<file path="src/rtl/display_scan_controller.sv">
// Three-digit scanned 7-segment front end: load/busy capture of a 10-bit value,
// iterative double-dabble BCD conversion, and a one-hot digit refresh scheduler.
module display_scan_controller #(
    parameter int SCAN_DIV      = 50000,
    parameter bit BLANK_LEADING = 1'b1
) (
    input  logic       clk,
    input  logic       rst,
    input  logic [9:0] num,
    input  logic       load,
    output logic       busy,
    output logic [6:0] segments,
    output logic [2:0] digit_en,
    output logic       overflow
);

    localparam int CW = (SCAN_DIV > 2) ? $clog2(SCAN_DIV) : 1;
    localparam logic [CW-1:0] CNT_MAX = CW'(SCAN_DIV - 1);
    localparam logic [CW-1:0] CNT_ONE = CW'(1);
    localparam logic [CW-1:0] CNT_ZERO = CW'(0);

    localparam logic [6:0] SEG_BLANK = 7'b0000000;
    localparam logic [6:0] SEG_DASH  = 7'b1000000;
    localparam logic [6:0] SEG_ZERO  = 7'b0111111;

    typedef enum logic [1:0] {
        IDLE    = 2'd0,
        CONVERT = 2'd1,
        COMMIT  = 2'd2
    } state_t;

    state_t      state_r;
    state_t      state_nxt_s;
    logic        busy_r;
    logic [9:0]  bin_r;
    logic [11:0] bcd_r;
    logic [3:0]  iter_r;
    logic        over_cap_r;

    logic [3:0]  ones_r;
    logic [3:0]  tens_r;
    logic [3:0]  hund_r;
    logic        overflow_r;

    logic [3:0]  ones_nxt_s;
    logic [3:0]  tens_nxt_s;
    logic [3:0]  hund_nxt_s;
    logic        overflow_nxt_s;

    logic [CW-1:0] cnt_r;
    logic [1:0]    idx_r;
    logic [1:0]    idx_nxt_s;
    logic          wrap_s;
    logic [6:0]    segments_r;
    logic [2:0]    digit_en_r;

    logic [3:0]  sel_digit_s;
    logic        sel_blank_s;
    logic [6:0]  sel_code_s;

    // One double-dabble iteration: correct every nibble >= 5, then shift {bcd, bin} left.
    function automatic logic [21:0] dabble_step(input logic [11:0] bcd, input logic [9:0] bin);
        logic [11:0] adj;
        adj = bcd;
        for (int i = 0; i < 3; i++) begin
            if (bcd[i*4 +: 4] >= 4'd5) begin
                adj[i*4 +: 4] = bcd[i*4 +: 4] + 4'd3;
            end else begin
                adj[i*4 +: 4] = bcd[i*4 +: 4];
            end
        end
        return {adj[10:0], bin, 1'b0};
    endfunction

    // Segment pattern (gfedcba) for a single BCD digit.
    function automatic logic [6:0] seg_code(input logic [3:0] d);
        logic [6:0] code;
        case (d)
            4'd0:    code = 7'b0111111;
            4'd1:    code = 7'b0000110;
            4'd2:    code = 7'b1011011;
            4'd3:    code = 7'b1001111;
            4'd4:    code = 7'b1100110;
            4'd5:    code = 7'b1101101;
            4'd6:    code = 7'b1111101;
            4'd7:    code = 7'b0000111;
            4'd8:    code = 7'b1111111;
            4'd9:    code = 7'b1101111;
            default: code = SEG_BLANK;
        endcase
        return code;
    endfunction

    // Converter state register.
    always_ff @(posedge clk or posedge rst) begin
        if (rst) begin
            state_r <= IDLE;
        end else begin
            state_r <= state_nxt_s;
        end
    end

    // Converter next-state logic.
    always_comb begin
        state_nxt_s = state_r;
        case (state_r)
            IDLE: begin
                if (load) begin
                    state_nxt_s = CONVERT;
                end else begin
                    state_nxt_s = IDLE;
                end
            end
            CONVERT: begin
                if (iter_r == 4'd9) begin
                    state_nxt_s = COMMIT;
                end else begin
                    state_nxt_s = CONVERT;
                end
            end
            COMMIT:  state_nxt_s = IDLE;
            default: state_nxt_s = IDLE;
        endcase
    end

    // Conversion datapath: capture on load, iterate while converting.
    always_ff @(posedge clk or posedge rst) begin
        if (rst) begin
            busy_r     <= 1'b0;
            bin_r      <= 10'd0;
            bcd_r      <= 12'd0;
            iter_r     <= 4'd0;
            over_cap_r <= 1'b0;
        end else begin
            busy_r <= (state_nxt_s != IDLE);
            case (state_r)
                IDLE: begin
                    if (load) begin
                        bin_r      <= num;
                        bcd_r      <= 12'd0;
                        iter_r     <= 4'd0;
                        over_cap_r <= (num > 10'd999);
                    end
                end
                CONVERT: begin
                    {bcd_r, bin_r} <= dabble_step(bcd_r, bin_r);
                    iter_r         <= iter_r + 4'd1;
                end
                default: begin
                    iter_r <= 4'd0;
                end
            endcase
        end
    end

    // Values the display registers will hold after this edge; only COMMIT changes them.
    always_comb begin
        ones_nxt_s     = ones_r;
        tens_nxt_s     = tens_r;
        hund_nxt_s     = hund_r;
        overflow_nxt_s = overflow_r;
        if (state_r == COMMIT) begin
            ones_nxt_s     = bcd_r[3:0];
            tens_nxt_s     = bcd_r[7:4];
            hund_nxt_s     = bcd_r[11:8];
            overflow_nxt_s = over_cap_r;
        end else begin
            overflow_nxt_s = overflow_r;
        end
    end

    // Committed display digits and overflow flag.
    always_ff @(posedge clk or posedge rst) begin
        if (rst) begin
            ones_r     <= 4'd0;
            tens_r     <= 4'd0;
            hund_r     <= 4'd0;
            overflow_r <= 1'b0;
        end else begin
            ones_r     <= ones_nxt_s;
            tens_r     <= tens_nxt_s;
            hund_r     <= hund_nxt_s;
            overflow_r <= overflow_nxt_s;
        end
    end

    // Scan position sequencing: advance 0->1->2->0 on each counter wrap.
    always_comb begin
        wrap_s    = (cnt_r == CNT_MAX);
        idx_nxt_s = idx_r;
        if (wrap_s) begin
            if (idx_r == 2'd2) begin
                idx_nxt_s = 2'd0;
            end else begin
                idx_nxt_s = idx_r + 2'd1;
            end
        end else begin
            idx_nxt_s = idx_r;
        end
    end

    // Pattern for the position being entered, using the post-commit digits so a
    // commit coinciding with an advance is shown immediately.
    always_comb begin
        sel_digit_s = ones_nxt_s;
        sel_blank_s = 1'b0;
        case (idx_nxt_s)
            2'd0: begin
                sel_digit_s = ones_nxt_s;
                sel_blank_s = 1'b0;
            end
            2'd1: begin
                sel_digit_s = tens_nxt_s;
                sel_blank_s = (hund_nxt_s == 4'd0) && (tens_nxt_s == 4'd0);
            end
            2'd2: begin
                sel_digit_s = hund_nxt_s;
                sel_blank_s = (hund_nxt_s == 4'd0);
            end
            default: begin
                sel_digit_s = ones_nxt_s;
                sel_blank_s = 1'b0;
            end
        endcase
        if (overflow_nxt_s) begin
            sel_code_s = SEG_DASH;
        end else if (BLANK_LEADING && sel_blank_s) begin
            sel_code_s = SEG_BLANK;
        end else begin
            sel_code_s = seg_code(sel_digit_s);
        end
    end

    // Refresh counter, scan index and the registered segment/enable outputs.
    always_ff @(posedge clk or posedge rst) begin
        if (rst) begin
            cnt_r      <= CNT_ZERO;
            idx_r      <= 2'd0;
            segments_r <= SEG_ZERO;
            digit_en_r <= 3'b001;
        end else begin
            idx_r <= idx_nxt_s;
            if (wrap_s) begin
                cnt_r      <= CNT_ZERO;
                segments_r <= sel_code_s;
                digit_en_r <= 3'b001 << idx_nxt_s;
            end else begin
                cnt_r <= cnt_r + CNT_ONE;
            end
        end
    end

    assign busy     = busy_r;
    assign segments = segments_r;
    assign digit_en = digit_en_r;
    assign overflow = overflow_r;

endmodule

</file>
<file path="config.mk">
export PLATFORM = ihp-sg13g2
export DESIGN_NAME = display_scan_controller
export DESIGN_NICKNAME = d
export VERILOG_FILES = /design/src/rtl/display_scan_controller.sv
export SDC_FILE = /design/constraint.sdc
export NUM_CORES = 1
export LEC_CHECK = 0
export BUFFER_PORTS_ARGS = -buffer_cell sg13g2_buf_4
export CORE_MARGIN = 30
export CORE_UTILIZATION = 30
export DETAILED_ROUTE_END_ITERATION = 12
export PLACE_DENSITY = 0.51
export RECOVER_POWER = 50
export SLEW_MARGIN = 0
export SYNTH_ARGS = -nofsm -noshare
export SYNTH_HDL_FRONTEND = slang
export SYNTH_SLANG_ARGS = --single-unit
</file>
<file path="constraint.sdc">
create_clock -name clk -period 2.3 [get_ports clk]
set_input_delay 0.345 -clock clk [delete_from_list [all_inputs] [get_ports clk]]
set_output_delay 0.345 -clock clk [all_outputs]
set_load 0.01 [all_outputs]
</file>
==> out/qor.csv, run 1 <==
stage;metric;value;unit
status;status;finished, violations left;
status;violations;max-fanout violations;
clock_tree;clkSinkCount;71;
global_routing;grt_max_degree;17;
critical_path;worstSetupStartpointType;flop;
sta;setup_tns;0;ns
placement;hpwl;8.26;mm
sta;setup_ws;0.377;ns
drt;wl_metal4;162;um
sta;period_minus_slack;1.92;ns
drt;routedWlPerCell;23.9;um
drt;drtIter0Drc;163;
global_routing;grt_util_metal3;5.68;%
floorplanning;die_height;209;um
critical_path;cpPeakStageDelay;0.33;ns
critical_path;criticalPathCategory;reg2reg;
drt;routedLengthmetal2;6.19;mm
synthesis;yosys_register_bits;71;
critical_path;slowest_stage;a221oi_1;
clock_tree;cts_buffers;17;
synthesis;yosysTopAreaCellShare;52.5;%
final_layout;layout.nets;466;
clock_tree;clk_latency;0.30;ns
floorplanning;fp.dieArea;43500;um^2
power_and_ir_drop;p_leak;920;nW
placement;portBuffers;24;
global_routing;antenna_found_initial;0;
critical_path;crit_fanout;8;
final_layout;layout-drive-gt1-share;9.13;%
clock_tree;holdBufCountCts;0;
global_routing;grt_util_all_layers;3.71;%
critical_path;worstPathArrival;2.09;ns
critical_path;required;2.46;ns
clock_tree;cts_setup_buffers;0;
sta;drv_fanout;1;
drt;ant_nets;0;
power_and_ir_drop;p_total;4.29;mW
global_routing;grt-ovfl-total;0;
sta;max_slew_margin;85.1;%
drt;wl_metal3;4.66;mm
placement;place_ws;0.426;ns
floorplanning;initial_core_util;30.3;%
critical_path;crit_path_end_kind;flop;
sta;slew_violations;0;
global_routing;grt_pass1_wl;18.1;mm
final_layout;area_growth;17.9;%
clock_tree;clk_path_buf_depth;2;
synthesis;synthCells;395;
sta;finalHoldViolCount;0;
sta;period_share;83.6;%
floorplanning;io_pins;25;
synthesis;yosys_most_used_dff;dfrbpq_1;
critical_path;crit_top_cell;a21o_1;
power_and_ir_drop;ir_drop;0.00374;V
final_layout;post-route-util;35.7;%
drt;remaining_drc_errors;0;
worst_hold_path;min_path_cells;3;
worst_hold_path;hold_class;in2reg;
global_routing;grtUsagemetal2;9.57;%
sta;max_freq;520;MHz
final_layout;final_cell_mix;71 x dfrbpq_1, 40 x nand2_1, 39 x inv_1;
synthesis;synth.distinct_cells;34;
synthesis;yosys_warnings;1;
sta;setup_viol;0;
critical_path;reg2reg_depth;10;
clock_tree;tritoncts;done;
floorplanning;die_w;209;um
floorplanning;coreArea;21900;um^2
clock_tree;ctsResizeCount;0;
global_routing;grt_pass1_vias;2960;
synthesis;synth_nets;408;
clock_tree;htree_levels;4;
sta;rsz0062_at_grt;no;
final_layout;diodes;0;
synthesis;syn_area;6630;um^2
drt;firstDrtPassIters;4;
clock_tree;cts_root_buf;buf_8;
synthesis;synth.avg_cell_area;16.8;um^2
clock_tree;path_clk_slew;0.03;ns
placement;gp_congestion;0.470;
sta;final.setup_skew;0.00917;ns
synthesis;synth_area_leaders;dfrbpq_1 52%, o21ai_1 4.7%, nand2_1 4.4%;
global_routing;use_metal4;0;%
drt;viasPerCell;6.11;
drt;num_vias;2809;
final_layout;mostFrequentLayoutCell;dfrbpq_1;
critical_path;worstPathCellList;nand2b_1, buf_1, mux2_1, inv_1, nor2_1, or3_1, a221oi_1, a21o_1, a21o_1, a22oi_1;
global_routing;top_usage_layer;Metal2;
sta;worst_pin_slew;0.375;ns
synthesis;yosysTopAreaCell;dfrbpq_1;
run;cap_violations;0;
synthesis;synth_seq_area_share;52.5;%
power_and_ir_drop;power.density;548;nW/um^2
floorplanning;nWellTaps;0;
drt;wirelength;11.0;mm
floorplanning;num_rows;39;
cell type report:
cell class                      instances  area (um^2)
Clock buffer                           17          749
Clock inverter                          9         49.0
Fill cell                            1406        14000
Inverter                               30          163
Multi-Input combinational cell        278         2810
Sequential cell                        71         3480
Timing Repair Buffer                   55          566
cells in the mapped netlist, types with 3 or more instances:
master / instances
buf_2: 3
o21ai_1: 34
buf_4: 5
a21o_1: 10
or3_1: 4
nand2b_1: 4
nor2_1: 33
inv_1: 30
nor3_1: 6
nor2b_1: 7
nand2_1: 40
a22oi_1: 18
a221oi_1: 4
and2_1: 14
nand3_1: 9
dfrbpq_1: 71
and3_1: 3
xor2_1: 8
xnor2_1: 10
buf_1: 7
nand4_1: 7
mux2_1: 15
a21oi_1: 27
nor4_1: 8
or2_1: 9
kinds of logic (layout without fill, tap and decap cells):
logic type / after synthesis / count (layout) / synth area share (%)
simple gates: 152 / 152 / 20.3
buf+inv: 46 / 111 / 5.09
compound gates: 93 / 93 / 14.1
flops: 71 / 71 / 52.5
mux: 15 / 15 / 4.10
xor+xnor: 18 / 18 / 3.94
state kept, by name, summed over array words and instances (netlist names), 2 cells and up:
signal,cells
iter_r,4
bcd_r,12
digit_en,3
segments,7
hund_r,4
state_r,2
idx_r,2
ones_r,4
tens_r,4
cnt_r,16
bin_r,10
worst max-delay path: cells and delay by family (launching register included):
family | cells | cell delay, ns
buffers and inverters | 2 | 0.27
AOI/OAI and AO/OA | 4 | 0.69
DFF | 1 | 0.25
and+or+nand+nor | 3 | 0.35
muxes | 1 | 0.25
path summary, 6_finish.rpt:
check                                    to  slack, ns       start
worst max-delay path            segments[0]       0.38  state_r[0]
worst min-delay path               bin_r[0]       0.23      num[0]
worst max register to register  segments[0]       0.38  state_r[0]
worst min register to register     bin_r[7]       0.28    bin_r[7]
max in group asynchronous         cnt_r[15]       1.21         rst
min in group asynchronous          bcd_r[1]       0.53         rst
report_power, final:
part | switching [mW] | internal [mW]
Combinational | 0.378 | 0.287
Sequential | 0.129 | 2.00
Clock | 0.437 | 1.05
Total | 0.944 | 3.34
metal layers:
| layer | share of wire, % | up-vias |
|---|---|---|
| Metal2 | 56 | 1234 |
| Metal4 | 1.5 | 0 |
| Metal3 | 42 | 30 |
| Metal5 | 0 | - |
| Metal1 | - | 1545 |
metrics by stage:
step / hold slack, ns / area [um^2] / std cells
4_1_cts: 0.224 / 7830 / 460
2_1_floorplan: 0.263 / 6630 / 395
3_5_place_dp: 0.278 / 7030 / 434
5_1_grt: 0.232 / 7820 / 460
3_3_place_gp: 0.271 / 7030 / 434
6_report: 0.233 / 7820 / 460
Note: power is estimated with default switching activity, not from simulation.
==> run 2: changes to the inputs <==
Clock period 2.3 ns to 1.77 ns, I/O delays scaled along.
==> out/qor.csv, run 2 (synthesis results as in run 1) <==
stage;metric;value;unit;change
critical_path;startpoint;cnt_r[0];;
worst_hold_path;hold_class;in2reg;;
critical_path;crit_family;simple AND/OR/NAND/NOR gates;;
drt;viasPerCell;6.06;;-0.78%
drt;ant_nets;0;;unchanged
placement;gp_congestion;0.470;;unchanged
final_layout;layout-drive-gt1-share;11.6;%;+2.4 points
power_and_ir_drop;ir_drop;0.00489;V;+31%
global_routing;antenna_found_initial;0;;unchanged
floorplanning;die_height;209;um;unchanged
sta;setup_ws;0.104;ns;-0.273 ns
clock_tree;path_clk_slew;0.03;ns;about the same
sta;setup_viol;0;;unchanged
placement;place_ws;0.0105;ns;-0.415 ns
floorplanning;nWellTaps;0;;unchanged
final_layout;fill_cells;1406;;unchanged
sta;finalHoldViolCount;0;;unchanged
sta;max_freq;600;MHz;+15%
global_routing;grt_max_degree;17;;unchanged
clock_tree;clk_path_buf_depth;2;;unchanged
critical_path;crit_path_end_kind;flop;;
clock_tree;clkSinkCount;71;;unchanged
clock_tree;tritoncts;done;;
critical_path;required;1.93;ns;-0.53 ns
drt;firstDrtPassIters;4;;unchanged
critical_path;criticalPathCategory;reg2reg;;
critical_path;crit_fanout;6;;-2
power_and_ir_drop;p_switching;1.25;mW;+32%
critical_path;reg2reg_setup_slack;0.10;ns;-0.27 ns
power_and_ir_drop;p_int;4.39;mW;+31%
floorplanning;num_rows;39;;unchanged
sta;rsz0062_at_grt;yes;;
critical_path;path_depth;10;;unchanged
sta;worst_pin_slew;0.262;ns;-0.113 ns
status;violations;max-fanout violations;;
floorplanning;coreArea;21900;um^2;unchanged
placement;place_area;7150;um^2;+1.7%
final_layout;post-route-util;37.2;%;+1.5 points
run;cap_violations;0;;unchanged
final_layout;stdcell_count;493;;+7.2%
status;status;finished, violations left;;
critical_path;worstPathArrival;1.83;ns;-0.26 ns
critical_path;worstPathCellList;and4_1, nand4_1, buf_2, nor2_2, nand3_1, a221oi_1, buf_1, a21o_1, a21o_1, a22oi_1;;
floorplanning;fp.dieArea;43500;um^2;unchanged
critical_path;crit_top_cell;a21o_1;;
floorplanning;initial_core_util;30.3;%;unchanged
critical_path;cp-endpoint;segments[0];;
power_and_ir_drop;p_leak;902;nW;-2.0%
clock_tree;holdBufCountCts;0;;unchanged
final_layout;largest_reg_flops;16;;unchanged
drt;remaining_drc_errors;0;;unchanged
drt;drtIter0Drc;128;;-21%
critical_path;slowest_stage;a221oi_1;;
global_routing;grt-ovfl-total;0;;unchanged
drt;routedWlPerCell;23.4;um;-2.2%
critical_path;worstSetupStartpointType;flop;;
drt;wirelength;11.5;mm;+4.8%
sta;period_share;94.1;%;+11 points
clock_tree;cts_root_buf;buf_8;;
final_layout;area_growth;22.7;%;
critical_path;reg2reg_depth;10;;unchanged
final_layout;layout.nets;499;;+7.1%
floorplanning;die_w;209;um;unchanged
final_layout;regMostFlops;cnt_r;;
final_layout;mostFrequentLayoutCell;dfrbpq_1;;
sta;drv_fanout;1;;unchanged
power_and_ir_drop;pwr-share-seq;49.0;%;-0.7 points
global_routing;grt_pass1_vias;3105;;+4.9%
sta;final.setup_skew;0.00983;ns;+0.000664 ns
critical_path;r2r_start;cnt_r[0];;
placement;portBuffers;24;;unchanged
power_and_ir_drop;p_total;5.64;mW;+31%
clock_tree;clk_latency;0.30;ns;about the same
floorplanning;io_pins;25;;unchanged
placement;hpwl;8.65;mm;+4.8%
sta;slew_violations;0;;unchanged
power_and_ir_drop;pwr-share-comb;16.8;%;+1.3 points
global_routing;grt_util_all_layers;3.83;%;+0.12 points
critical_path;cpPeakStageDelay;0.23;ns;-0.10 ns
final_layout;design_area;8140;um^2;+4.1%
critical_path;r2r-end;segments[0];;
power_and_ir_drop;sw_frac_of_total;22.2;%;+0.14 points
final_layout;top_regs;cnt_r (16), bcd_r (12), bin_r (10);;
final_layout;final_cell_mix;71 x dfrbpq_1, 56 x buf_1, 39 x inv_1, 39 x nand2_1, 34 x o21ai_1;;
clock_tree;htree_levels;4;;unchanged
critical_path;path_buf_inv;2;;unchanged
power_and_ir_drop;power.density;692;nW/um^2;+26%
power_and_ir_drop;clkPwrFrac;34.2;%;-0.5 points
placement;dp.cells;448;;+3.2%
drt;num_vias;2987;;+6.3%
sta;period_minus_slack;1.67;ns;-0.257 ns
final_layout;diodes;0;;unchanged
sta;max_slew_margin;89.6;%;+4.5 points
global_routing;grt_pass1_wl;19.0;mm;+4.7%
clock_tree;cts_buffers;17;;unchanged
## run 2: changes by cell type in the layout (fill, tap and decap cells not counted), moves of 2 or more
| cell | delta |
|---|---|
| buf_8 | +2 |
| buf_4 | +3 |
| buf_1 | +24 |
| buf_2 | +5 |
## run 2: metal layers
layer   global-route usage (%)  wire length, um  share of wire, %
Metal5                       0                0                 0
Metal4                       0              182               1.6
Metal3                    5.94             4970                43
Metal2                    9.79             6390                55
## run 2: worst min path at each step
stage	from	depth (start not counted)	to
after floorplan	digit_en[0]	2	digit_en[0]
after global placement	bin_r[6]	2	bin_r[6]
after detailed placement	bin_r[8]	2	bin_r[8]
after CTS	num[0]	3	bin_r[0]
after global routing	num[0]	3	bin_r[0]
final	num[0]	3	bin_r[0]
## run 2: per-stage QoR
stage / setup TNS (ns) / hold slack (ns)
global route: -0.199 / 0.166
CTS: 0 / 0.145
global placement: 0 / 0.273
finish: 0 / 0.160
floorplan: 0 / 0.263
detailed placement: 0 / 0.278
## run 2: power by group through the flow
stage          logic, mW  clock network, mW  registers [mW]
6_report           0.947               1.93            2.76
5_1_grt             1.08               2.04            2.79
4_1_cts            0.928               1.97            2.76
3_5_place_dp       0.920                  0            2.78
3_3_place_gp       0.908                  0            2.78
2_1_floorplan      0.684                  0            2.75
## run 2: area by class of cell
class	instances	area [um^2]	area share, %
repair buffers	88	862	10.6
inverters	30	163	2.01
multi-input cells	278	2840	34.8
flip-flops and latches	71	3480	42.7
clock buffers	17	749	9.21
clock inverters	9	49.0	0.602
## run 2: worst reg2reg max path, stage by stage (launching register included)
cell and delay, ns:
dfrbpq_1 0.18, and4_1 0.19, nand4_1 0.14, buf_2 0.13, nor2_2 0.15, nand3_1 0.14
a221oi_1 0.23, buf_1 0.12, a21o_1 0.10, a21o_1 0.10, a22oi_1 0.05
## run 2: what timing repair did
action                                 4_1_cts  5_1_grt
resized for setup                            0       12
setup buffers                                0       19
setup endpoints to repair                    0        7
endpoints found under the hold margin        0        0
